[src/rtl/clk_div_ctrl.sv]
// Programmable clock-divider controller: divided output div_out plus a tick
// strobe on the first cycle of every high phase; ratio loaded via valid/ready.
// Ports: clk/reset (sync, active-high); en run request; cfg_valid/cfg_div/
// cfg_ready ratio handshake with cfg_err illegal-ratio pulse; div_out, tick,
// cur_div (ratio in use), running (not idle). All outputs are registered.
// Latency: one cycle from en (in idle) to first high cycle; new ratios apply
// at period boundaries. Backpressure: cfg_ready low while a ratio is pending.
module clk_div_ctrl #(
    parameter int CNT_W       = 16,
    parameter int DEFAULT_DIV = 10
) (
    input  logic             clk,
    input  logic             reset,
    input  logic             en,
    input  logic             cfg_valid,
    input  logic [CNT_W-1:0] cfg_div,
    output logic             cfg_ready,
    output logic             cfg_err,
    output logic             div_out,
    output logic             tick,
    output logic [CNT_W-1:0] cur_div,
    output logic             running
);

    localparam logic [1:0] IDLE = 2'd0;
    localparam logic [1:0] HIGH = 2'd1;
    localparam logic [1:0] LOW  = 2'd2;

    localparam logic [CNT_W-1:0] DEF_DIV = CNT_W'(DEFAULT_DIV);
    localparam logic [CNT_W-1:0] ONE     = CNT_W'(1);
    localparam logic [CNT_W-1:0] TWO     = CNT_W'(2);

    logic [1:0]       state, state_n;
    logic [CNT_W-1:0] cnt, cnt_n;
    logic [CNT_W-1:0] h_len, h_len_n;
    logic [CNT_W-1:0] l_len, l_len_n;
    logic [CNT_W-1:0] pend_div, pend_div_n;
    logic             pend_vld, pend_vld_n;
    logic [CNT_W-1:0] cur_div_n;
    logic             div_out_n, tick_n, cfg_err_n;
    logic             boundary, apply, xfer;
    logic [CNT_W-1:0] start_div;

    always_comb begin
        state_n    = state;
        cnt_n      = cnt;
        h_len_n    = h_len;
        l_len_n    = l_len;
        pend_div_n = pend_div;
        pend_vld_n = pend_vld;
        cur_div_n  = cur_div;
        div_out_n  = div_out;
        tick_n     = 1'b0;
        boundary   = 1'b0;
        xfer       = cfg_valid && cfg_ready;
        cfg_err_n  = xfer && (cfg_div < TWO);

        // Last cycle of the low phase ends the period.
        if (state == LOW && cnt == l_len - ONE) begin
            boundary = 1'b1;
        end

        // Pending ratio is applied at once in idle, otherwise only at the
        // period boundary so the running period is never cut short.
        apply = pend_vld && (state == IDLE || boundary);

        // A period started out of idle keeps the old ratio even if a pending
        // one is being applied on the same edge; out of LOW it takes the new.
        start_div = (apply && state == LOW) ? pend_div : cur_div;

        if (apply) begin
            cur_div_n  = pend_div;
            pend_vld_n = 1'b0;
        end

        case (state)
            IDLE: begin
                div_out_n = 1'b0;
                if (en) begin
                    state_n   = HIGH;
                    div_out_n = 1'b1;
                    tick_n    = 1'b1;
                    cnt_n     = '0;
                    h_len_n   = start_div - (start_div >> 1);
                    l_len_n   = start_div >> 1;
                end
            end
            HIGH: begin
                if (cnt == h_len - ONE) begin
                    state_n   = LOW;
                    div_out_n = 1'b0;
                    cnt_n     = '0;
                end else begin
                    cnt_n = cnt + ONE;
                end
            end
            LOW: begin
                if (boundary) begin
                    cnt_n = '0;
                    if (en) begin
                        state_n   = HIGH;
                        div_out_n = 1'b1;
                        tick_n    = 1'b1;
                        h_len_n   = start_div - (start_div >> 1);
                        l_len_n   = start_div >> 1;
                    end else begin
                        state_n = IDLE;
                    end
                end else begin
                    cnt_n = cnt + ONE;
                end
            end
            default: begin
                state_n   = IDLE;
                div_out_n = 1'b0;
                cnt_n     = '0;
            end
        endcase

        // cfg_ready is low whenever a ratio is pending, so a transfer never
        // coincides with an apply on the same edge.
        if (xfer && !cfg_err_n) begin
            pend_div_n = cfg_div;
            pend_vld_n = 1'b1;
        end
    end

    always_ff @(posedge clk) begin
        if (reset) begin
            state     <= IDLE;
            cnt       <= '0;
            h_len     <= DEF_DIV - (DEF_DIV >> 1);
            l_len     <= DEF_DIV >> 1;
            pend_div  <= '0;
            pend_vld  <= 1'b0;
            cur_div   <= DEF_DIV;
            div_out   <= 1'b0;
            tick      <= 1'b0;
            cfg_err   <= 1'b0;
            cfg_ready <= 1'b1;
            running   <= 1'b0;
        end else begin
            state     <= state_n;
            cnt       <= cnt_n;
            h_len     <= h_len_n;
            l_len     <= l_len_n;
            pend_div  <= pend_div_n;
            pend_vld  <= pend_vld_n;
            cur_div   <= cur_div_n;
            div_out   <= div_out_n;
            tick      <= tick_n;
            cfg_err   <= cfg_err_n;
            cfg_ready <= !pend_vld_n;
            running   <= (state_n != IDLE);
        end
    end

endmodule

[config.mk]
export PLATFORM = ihp-sg13g2
export DESIGN_NAME = clk_div_ctrl
export DESIGN_NICKNAME = d
export VERILOG_FILES = /design/src/rtl/clk_div_ctrl.sv
export SDC_FILE = /design/constraint.sdc
export NUM_CORES = 1
export LEC_CHECK = 0
export BUFFER_PORTS_ARGS = -buffer_cell sg13g2_buf_1
export CORE_MARGIN = 20
export CORE_UTILIZATION = 50
export CTS_CLUSTER_DIAMETER = 100
export DETAILED_ROUTE_END_ITERATION = 8
export PLACE_DENSITY = 0.69
export SLEW_MARGIN = 20
export SYNTH_ARGS = -nofsm -noshare
export SYNTH_HDL_FRONTEND = slang
export SYNTH_SLANG_ARGS = --single-unit
[constraint.sdc]
create_clock -name clk -period 3.2 [get_ports clk]
set_input_delay 0.48 -clock clk [delete_from_list [all_inputs] [get_ports clk]]
set_output_delay 0.48 -clock clk [all_outputs]
set_load 0.005 [all_outputs]
==> results of run 1 <==
-- stage by stage --
step	setup WS [ns]	instances	cell area (um^2)	utilization [%]
after floorplan	1.39	747	10900	-
after global placement	0.894	758	10900	54.4
after detailed placement	0.857	758	10900	54.4
after CTS	0.829	784	11700	58.4
after global routing	0.633	784	11700	58.4
final	0.809	784	11700	58.4
-- worst max-delay path: stages, from the launching register on --
cell	delay (ns)
dfrbpq_1	0.20
or4_1	0.31
nor4_2	0.25
nand3_1	0.14
mux2_1	0.17
nor4_2	0.23
and2_1	0.26
buf_1	0.21
buf_1	0.20
mux2_1	0.21
a22oi_1	0.08
-- cells in the mapped netlist (7+ instances only) --
cell type	instances
dfrbpq_1	87
nand2b_1	30
nor3_1	25
nor4_1	18
buf_4	9
a21oi_1	49
buf_2	8
a221oi_1	16
or4_1	7
inv_1	32
nor2_1	24
and2_1	10
nand4_1	14
xor2_1	29
nand2_1	59
xnor2_1	42
a22oi_1	7
nand3_1	14
o21ai_1	28
nand3b_1	18
nor2b_1	24
mux2_1	33
buf_1	45
-- power groups by stage --
stage               clock [uW]  sequential [uW]  combinational, uW
global route              1180             1560                238
detailed placement           0             1570                209
finish                    1110             1560                211
CTS                       1140             1560                210
floorplan                    0             1550                186
global placement             0             1570                205
-- logic make-up after synthesis --
| kind of cell | share of synthesized area, % |
|---|---|
| AOI/OAI and AO/OA | 10.3 |
| xor gates and xnor gates | 10.0 |
| buffers and inverters | 7.30 |
| DFF | 41.4 |
| muxes | 5.82 |
| other | 0.0705 |
| and+or+nand+nor | 25.1 |
-- cell type report --
type                       instances  area (um^2)
sequential                        87         4260
clock buffer                      17          749
multi-input combinational        477         5270
timing repair buffer              75          544
clock inverter                     9         49.0
inverter                          32          174
fill                            1070         8320
tie                               87          631
-- flip-flops by register name, summed over array words and instances, names as in the netlist, 2 cells and up --
signal,cells
pend_div,16
l_len,15
state,2
h_len,16
cnt,16
cur_div,16
-- routing by layer --
layer / up-vias / share of wire [%]
Metal4: 2 / 4.3
Metal3: 116 / 44
Metal2: 2093 / 51
Metal1: 2488 / -
Metal5: - / 0.040
-- path summary, 6_finish.rpt --
check / slack, ns / endpoint / cells after the start / start
worst max-delay path: 0.81 / l_len[2] / 10 / l_len[1]
worst min register to register: 0.33 / l_len[14] / 2 / l_len[14]
worst min-delay path: 0.33 / l_len[14] / 2 / l_len[14]
worst max register to register: 0.81 / l_len[2] / 10 / l_len[1]
==> impl_metrics.yaml, run 1 <==
outcome:
  status: "finished with violations"
  violations: "fanout limit"
power_and_ir_drop:
  power_switching_uw: 506
  total_power_uw: 2880
  powerDensity_nw_per_um2: 246
  p_leak_uw: 0.577
  pwr-share-comb_pct: 7.3
  swShare_pct: 17.6
  pwr-share-clk_pct: 38.6
  internal-power_uw: 2370
  peakVddDrop_mv: 3.67
  seqPwrFrac_pct: 54.1
sta:
  tightest_slew_ns: 0.363
  period_needed_ns: 2.39
  finalSetupTns_ns: 0
  post-route-period-util_pct: 74.7
  drv_fanout: 1
  hold_viol: 0
  rsz0062_at_grt: "false"
  max_freq_ghz: 0.418
  whs_ns: 0.329
  slew_violations: 0
  fin_worst_skew_ns: 0.00622
  timing.slew.headroom_pct: 85.5
  setup_violations: 0
place:
  hpwl_um: 13900
  io_buffers: 40
  gp_congestion: 0.513
clocking:
  clock-sinks: 87
  cts_tree: "done"
  cts_htree_levels: 4
  cts_resized: 0
  cts_buffers: 17
  cts_setup_buffers: 0
  path_clk_slew_ns: 0.03
  clock_latency_ns: 0.30
  cts_hold_buf: 0
  cts-root-buf: "buf_8"
  cts.path.max_buffers: 2
synth:
  avgSynthCellArea_um2: 15.6
  syn_inst: 661
  syn_area_um2: 10300
  ys_seq_elements: 87
  synth_seq_area_share_pct: 41.4
  synth_warnings: 1
  synth_top_area_share_pct: 41.4
  synth.top_cells.by_area: "dfrbpq_1 (41%), xnor2_1 (5.9%), mux2_1 (5.8%)"
  synth_cell_types: 32
  yosysTopAreaCell: "dfrbpq_1"
  synth_flop_cell: "dfrbpq_1"
route:
  vias: 4699
  metal2_length_um: 9050
  drt-pass1-iter-count: 4
  drc_errors: 0
  viasPerCell: 5.99
  drt_wl_total_um: 17600
  wl_metal3_um: 7820
  wl_metal4_um: 757
  wire_per_inst_um: 22.5
  drt-initial-drc-count: 374
  drtAntennaViolNets: 0
global_routing:
  grt_pass1_wl_um: 28800
  grt_max_degree: 17
  use_metal2_pct: 18.2
  antenna_found_initial: 0
  top_usage_layer: "Metal2"
  grt_pass1_vias: 4756
  grt_util_all_layers_pct: 7.34
  use_metal4_pct: 0
  grt_overflow: 0
  metal3_usage_pct: 11.9
floorplan:
  initial_core_util_pct: 51.4
  taps: 0
  core_area_um2: 20000
  die_w_um: 183
  dieHeight_um: 183
  pin_count: 41
  fp.dieArea_um2: 33700
  num_rows: 37
finish:
  drive_gt1_share_pct: 3.06
  diodes: 0
  nets: 797
  area_growth_pct: 13.5
  final_cell_mix: "dfrbpq_1 (87), tiehi (87), buf_1 (75), nand2_1 (59), a21oi_1 (49)"
critical_path:
  cp_data_arrival_time_ns: 2.56
  critPathCaptureType: "flip-flop"
  criticalPathCategory: "flip-flop to flip-flop"
  cp-start-kind: "flip-flop"
  cp.required_ns: 3.37
  critical_path_peak_fanout: 8
hold_path:
  min_path_type: "flip-flop to flip-flop"
flow_run:
  drv_cap: 0
No activity file was read; power rests on OpenSTA's default activity.
==> inputs of run 2 (changes only) <==
Clock period 3.2 ns to 2.45 ns, I/O delays scaled along.
==> run 2 against run 1 <==
The flow still finishes with violations (fanout limit). Via count is 2.5% higher. First-iteration DRC count is 26% lower. Hold slack worse by 0.073 ns. Setup slack worse by 0.56 ns. Critical path type unchanged. Largest power group unchanged.
==> impl_metrics.yaml, run 2 (synthesis results as in run 1) <==
outcome:
  status: "finished with violations"
  violations: "fanout limit"
finish:
  final_cell_mix: "dfrbpq_1 (87), tiehi (87), buf_1 (78), nand2_1 (59), a21oi_1 (49)"
  nets: 803
  drive_gt1_share_pct: 3.42
  area_growth_pct: 14.1
  final_core_util_pct: 58.7
  diodes: 0
power_and_ir_drop:
  pwr-share-clk_pct: 38.6
  p_leak_uw: 0.569
  peakVddDrop_mv: 4.73
  seqPwrFrac_pct: 54.0
  internal-power_uw: 3100
  swShare_pct: 17.7
  power_switching_uw: 665
  powerDensity_nw_per_um2: 321
  pwr-share-comb_pct: 7.5
global_routing:
  antenna_found_initial: 0
  grt_overflow: 0
  grt_pass1_vias: 4612
  grt_max_degree: 17
  grt_pass1_wl_um: 29000
  grt_util_all_layers_pct: 7.47
floorplan:
  pin_count: 41
  initial_core_util_pct: 51.4
  core_area_um2: 20000
  taps: 0
  die_w_um: 183
  dieHeight_um: 183
  num_rows: 37
  fp.dieArea_um2: 33700
clocking:
  clock_latency_ns: 0.30
  cts_tree: "done"
  cts.path.max_buffers: 2
  path_clk_slew_ns: 0.03
  clock-sinks: 87
  cts_htree_levels: 4
  cts-root-buf: "buf_8"
  cts_setup_buffers: 0
  cts_buffers: 17
  cts_resized: 0
  cts_hold_buf: 0
sta:
  slew_violations: 0
  tightest_slew_ns: 0.353
  fin_worst_skew_ns: 0.00412
  rsz0062_at_grt: "false"
  timing.slew.headroom_pct: 85.9
  fin_ws_ns: 0.248
  period_needed_ns: 2.20
  max_freq_ghz: 0.454
  finalSetupTns_ns: 0
  setup_violations: 0
  hold_viol: 0
  post-route-period-util_pct: 89.9
  drv_fanout: 1
critical_path:
  critPathCaptureType: "flip-flop"
  criticalPathCategory: "flip-flop to flip-flop"
  cp.required_ns: 2.62
  cp_data_arrival_time_ns: 2.37
  path_cells: "or4_1 > nor4_2 > nand3_1 > mux2_1 > nor4_2 > and2_1 > buf_2 > mux2_1 > a22oi_1"
  critPathBufInv: 1
  crit_family: "simple AND/OR/NAND/NOR gates"
  crit_slowest_cell: "or4_1"
  critical_path_peak_fanout: 8
  cp_slowest_stage_delay_ns: 0.32
  cp-start-kind: "flip-flop"
flow_run:
  drv_cap: 0
route:
  viasPerCell: 6.09
  drt_wl_total_um: 18300
  drt-pass1-iter-count: 4
  wire_per_inst_um: 23.2
  vias: 4815
  wl_metal4_um: 698
  drtAntennaViolNets: 0
  wl_metal3_um: 7860
  drc_errors: 0
  metal2_length_um: 9760
  drt-initial-drc-count: 276
hold_path:
  min_path_type: "input port to flip-flop"
place:
  hpwl_um: 14500
  pre_cts_ws_ns: 0.248
  io_buffers: 40
  gp_congestion: 0.514
-- run 2: cell types whose count changed in the layout (fill, tap and decap cells not counted) --
| cell | previous run | this run |
|---|---|---|
| buf_8 | 1 | 2 |
| buf_1 | 75 | 78 |
| buf_2 | 0 | 2 |
-- run 2: cell type report --
class	instances	area, um^2
clock inverter	9	49.0
clock buffer	17	749
inverter	32	174
fill	1108	8260
tie	87	631
timing repair buffer	81	608
multi-input combinational	477	5270
sequential	87	4260
-- run 2: stage by stage --
stage	area (um^2)	total power, uW	cells	hold slack [ns]
2_1_floorplan	10900	2260	747	0.290
3_3_place_gp	10900	2320	764	0.304
3_5_place_dp	10900	2330	764	0.308
4_1_cts	11700	3790	790	0.240
5_1_grt	11700	3880	790	0.251
6_report	11700	3770	790	0.257
-- run 2: final timing paths --
| check | startpoint | endpoint | slack [ns] | cells after the start |
|---|---|---|---|---|
| max | l_len[0] | l_len[2] | 0.25 | 9 |
| min | cfg_div[14] | pend_div[14] | 0.26 | 3 |
| max reg2reg | l_len[0] | l_len[2] | 0.25 | 9 |
| min reg2reg | div_out | div_out | 0.31 | 2 |
-- run 2: power groups by stage --
| stage | Sequential [uW] | Clock [uW] | Combinational [uW] |
|---|---|---|---|
| global placement | 2050 | 0 | 270 |
| detailed placement | 2050 | 0 | 278 |
| CTS | 2030 | 1480 | 279 |
| floorplan | 2020 | 0 | 243 |
| global route | 2040 | 1530 | 313 |
| finish | 2030 | 1450 | 282 |
-- run 2: per-layer routing --
metal	share of wire (%)	track usage, %	up-vias
Metal1	-	-	2504
Metal2	53	19.2	2159
Metal3	43	11.6	150
Metal4	3.8	0	2
Metal5	0.087	0	-
-- run 2: tightest hold or removal path, stage by stage --
cell and delay [ns]:
buf_1 0.06, nand2_1 0.04, a21oi_1 0.05
==> inputs of run 3 (changes only) <==
Clock period 2.45 ns to 2.7 ns, I/O delays scaled along.
==> run 3 against run 2 <==
The flow still finishes with violations (fanout limit). Clock skew up 0.00057 ns. Combinational power shrank 9.9%. Hold slack improved by 0.037 ns. Global-route usage up 0.094 points. Non-clock buffer count up 1. Setup slack better by 0.073 ns. Largest cell class unchanged.
==> impl_metrics.yaml, run 3 (synthesis results as in run 1) <==
outcome:
  status: "finished with violations"
  violations: "fanout limit"
sta:
  tightest_slew_ns: 0.517
  timing.slew.headroom_pct: 79.4
  whs_ns: 0.293
  rsz0062_at_grt: "false"
  period_needed_ns: 2.38
  finalSetupTns_ns: 0
  post-route-period-util_pct: 88.1
  max_freq_ghz: 0.420
  drv_fanout: 1
  fin_worst_skew_ns: 0.00469
  slew_violations: 0
  hold_viol: 0
  setup_violations: 0
  fin_ws_ns: 0.321
clocking:
  cts_tree: "done"
  cts_buffers: 17
  cts-root-buf: "buf_8"
  cts_resized: 0
  path_clk_slew_ns: 0.03
  cts_hold_buf: 0
  cts.path.max_buffers: 2
  cts_htree_levels: 4
  cts_setup_buffers: 0
  clock_latency_ns: 0.30
  clock-sinks: 87
power_and_ir_drop:
  total_power_uw: 3410
  pwr-share-comb_pct: 7.4
  seqPwrFrac_pct: 54.0
  p_leak_uw: 0.569
  internal-power_uw: 2810
  powerDensity_nw_per_um2: 291
  pwr-share-clk_pct: 38.6
  power_switching_uw: 601
  swShare_pct: 17.6
  peakVddDrop_mv: 5.48
place:
  hpwl_um: 14400
  place_area_um2: 10900
  gp_congestion: 0.509
  pre_cts_ws_ns: 0.380
  io_buffers: 40
global_routing:
  antenna_found_initial: 0
  grt_util_all_layers_pct: 7.57
  grt_pass1_wl_um: 29300
  grt_pass1_vias: 4700
  grt_max_degree: 17
  grt_overflow: 0
critical_path:
  cp-start-kind: "flip-flop"
  crit_top_cell: "nor4_2"
  rrSetupSlack_ns: 0.32
  cp_slowest_stage_delay_ns: 0.36
  path_cells: "nor4_2 > nand3b_1 > or3_1 > a21o_1 > nor4_2 > a21oi_1 > nor3_2 > buf_1 > nor4_1"
  critPathCaptureType: "flip-flop"
  crit_slowest_cell: "nand3b_1"
  criticalPathCategory: "flip-flop to flip-flop"
  crit_end: "cnt[0]"
  reg2reg_depth: 9
  critical_path_peak_fanout: 8
  r2r_start: "h_len[0]"
  cp-startpoint: "h_len[0]"
  cp.required_ns: 2.88
  cp_data_arrival_time_ns: 2.55
  timing.rr.end: "cnt[0]"
route:
  drtAntennaViolNets: 0
  wire_per_inst_um: 22.8
  drt_wl_total_um: 18000
  vias: 4667
  viasPerCell: 5.90
  drc_errors: 0
  drt-pass1-iter-count: 5
  drt-initial-drc-count: 312
finish:
  fillerInstances: 1095
  stdcell_area_um2: 11700
  nets: 804
  drive_gt1_share_pct: 3.03
  final_cell_mix: "dfrbpq_1 (87), tiehi (87), buf_1 (82), nand2_1 (59), a21oi_1 (49)"
  area_growth_pct: 14.0
  diodes: 0
floorplan:
  die_w_um: 183
  num_rows: 37
  dieHeight_um: 183
  fp.dieArea_um2: 33700
  pin_count: 41
  taps: 0
  initial_core_util_pct: 51.4
  core_area_um2: 20000
hold_path:
  min_path_type: "input port to flip-flop"
flow_run:
  drv_cap: 0
-- run 3: cell count changes in the layout (fill, tap and decap cells not counted), sizes merged --
cell | before | now
buf | 98 | 99
-- run 3: worst min-delay path by stage --
| stage | start | end | slack (ns) | cells after the start |
|---|---|---|---|---|
| 2_1_floorplan | l_len[14] | l_len[14] | 0.29 | 2 |
| 3_3_place_gp | div_out | div_out | 0.30 | 2 |
| 3_5_place_dp | h_len[7] | h_len[7] | 0.31 | 2 |
| 4_1_cts | cfg_div[13] | pend_div[13] | 0.27 | 3 |
| 5_1_grt | cfg_div[12] | pend_div[12] | 0.27 | 3 |
| 6_report | cfg_div[12] | pend_div[12] | 0.29 | 3 |
-- run 3: power by group through the flow --
stage	Combinational, uW	Sequential, uW	Clock, uW
CTS	252	1840	1340
global placement	243	1860	0
floorplan	221	1830	0
finish	254	1840	1320
detailed placement	250	1860	0
global route	283	1850	1390
-- run 3: through the flow --
step	utilization [%]	std cells
final	58.6	791
after CTS	58.6	791
after floorplan	-	747
after global placement	54.7	765
after global routing	58.6	791
after detailed placement	54.7	765
-- run 3: area by class of cell --
class	count	area (um^2)	share of cell area (%)
multi-input combinational	477	5270	44.9
sequential	87	4260	36.3
clock buffer	17	749	6.39
tie	87	631	5.38
timing repair buffer	82	595	5.07
inverter	32	174	1.48
clock inverter	9	49.0	0.418
-- run 3: worst max-delay path: cells and delay by family, from the launching register on --
kind	cells	cell delay [ns]
AND/OR/NAND/NOR	6	1.45
AO/OA/AOI/OAI	2	0.35
buffers and inverters	1	0.22
flip-flops	1	0.23
-- run 3: routing by layer --
metal | share of wire [%] | vias up | wire length [um] | global-route usage (%)
Metal5 | 0.067 | - | 12 | 0
Metal4 | 3.0 | 2 | 548 | 0
Metal3 | 43 | 82 | 7760 | 11.3
Metal2 | 54 | 2085 | 9710 | 19.9
Metal1 | - | 2498 | - | -
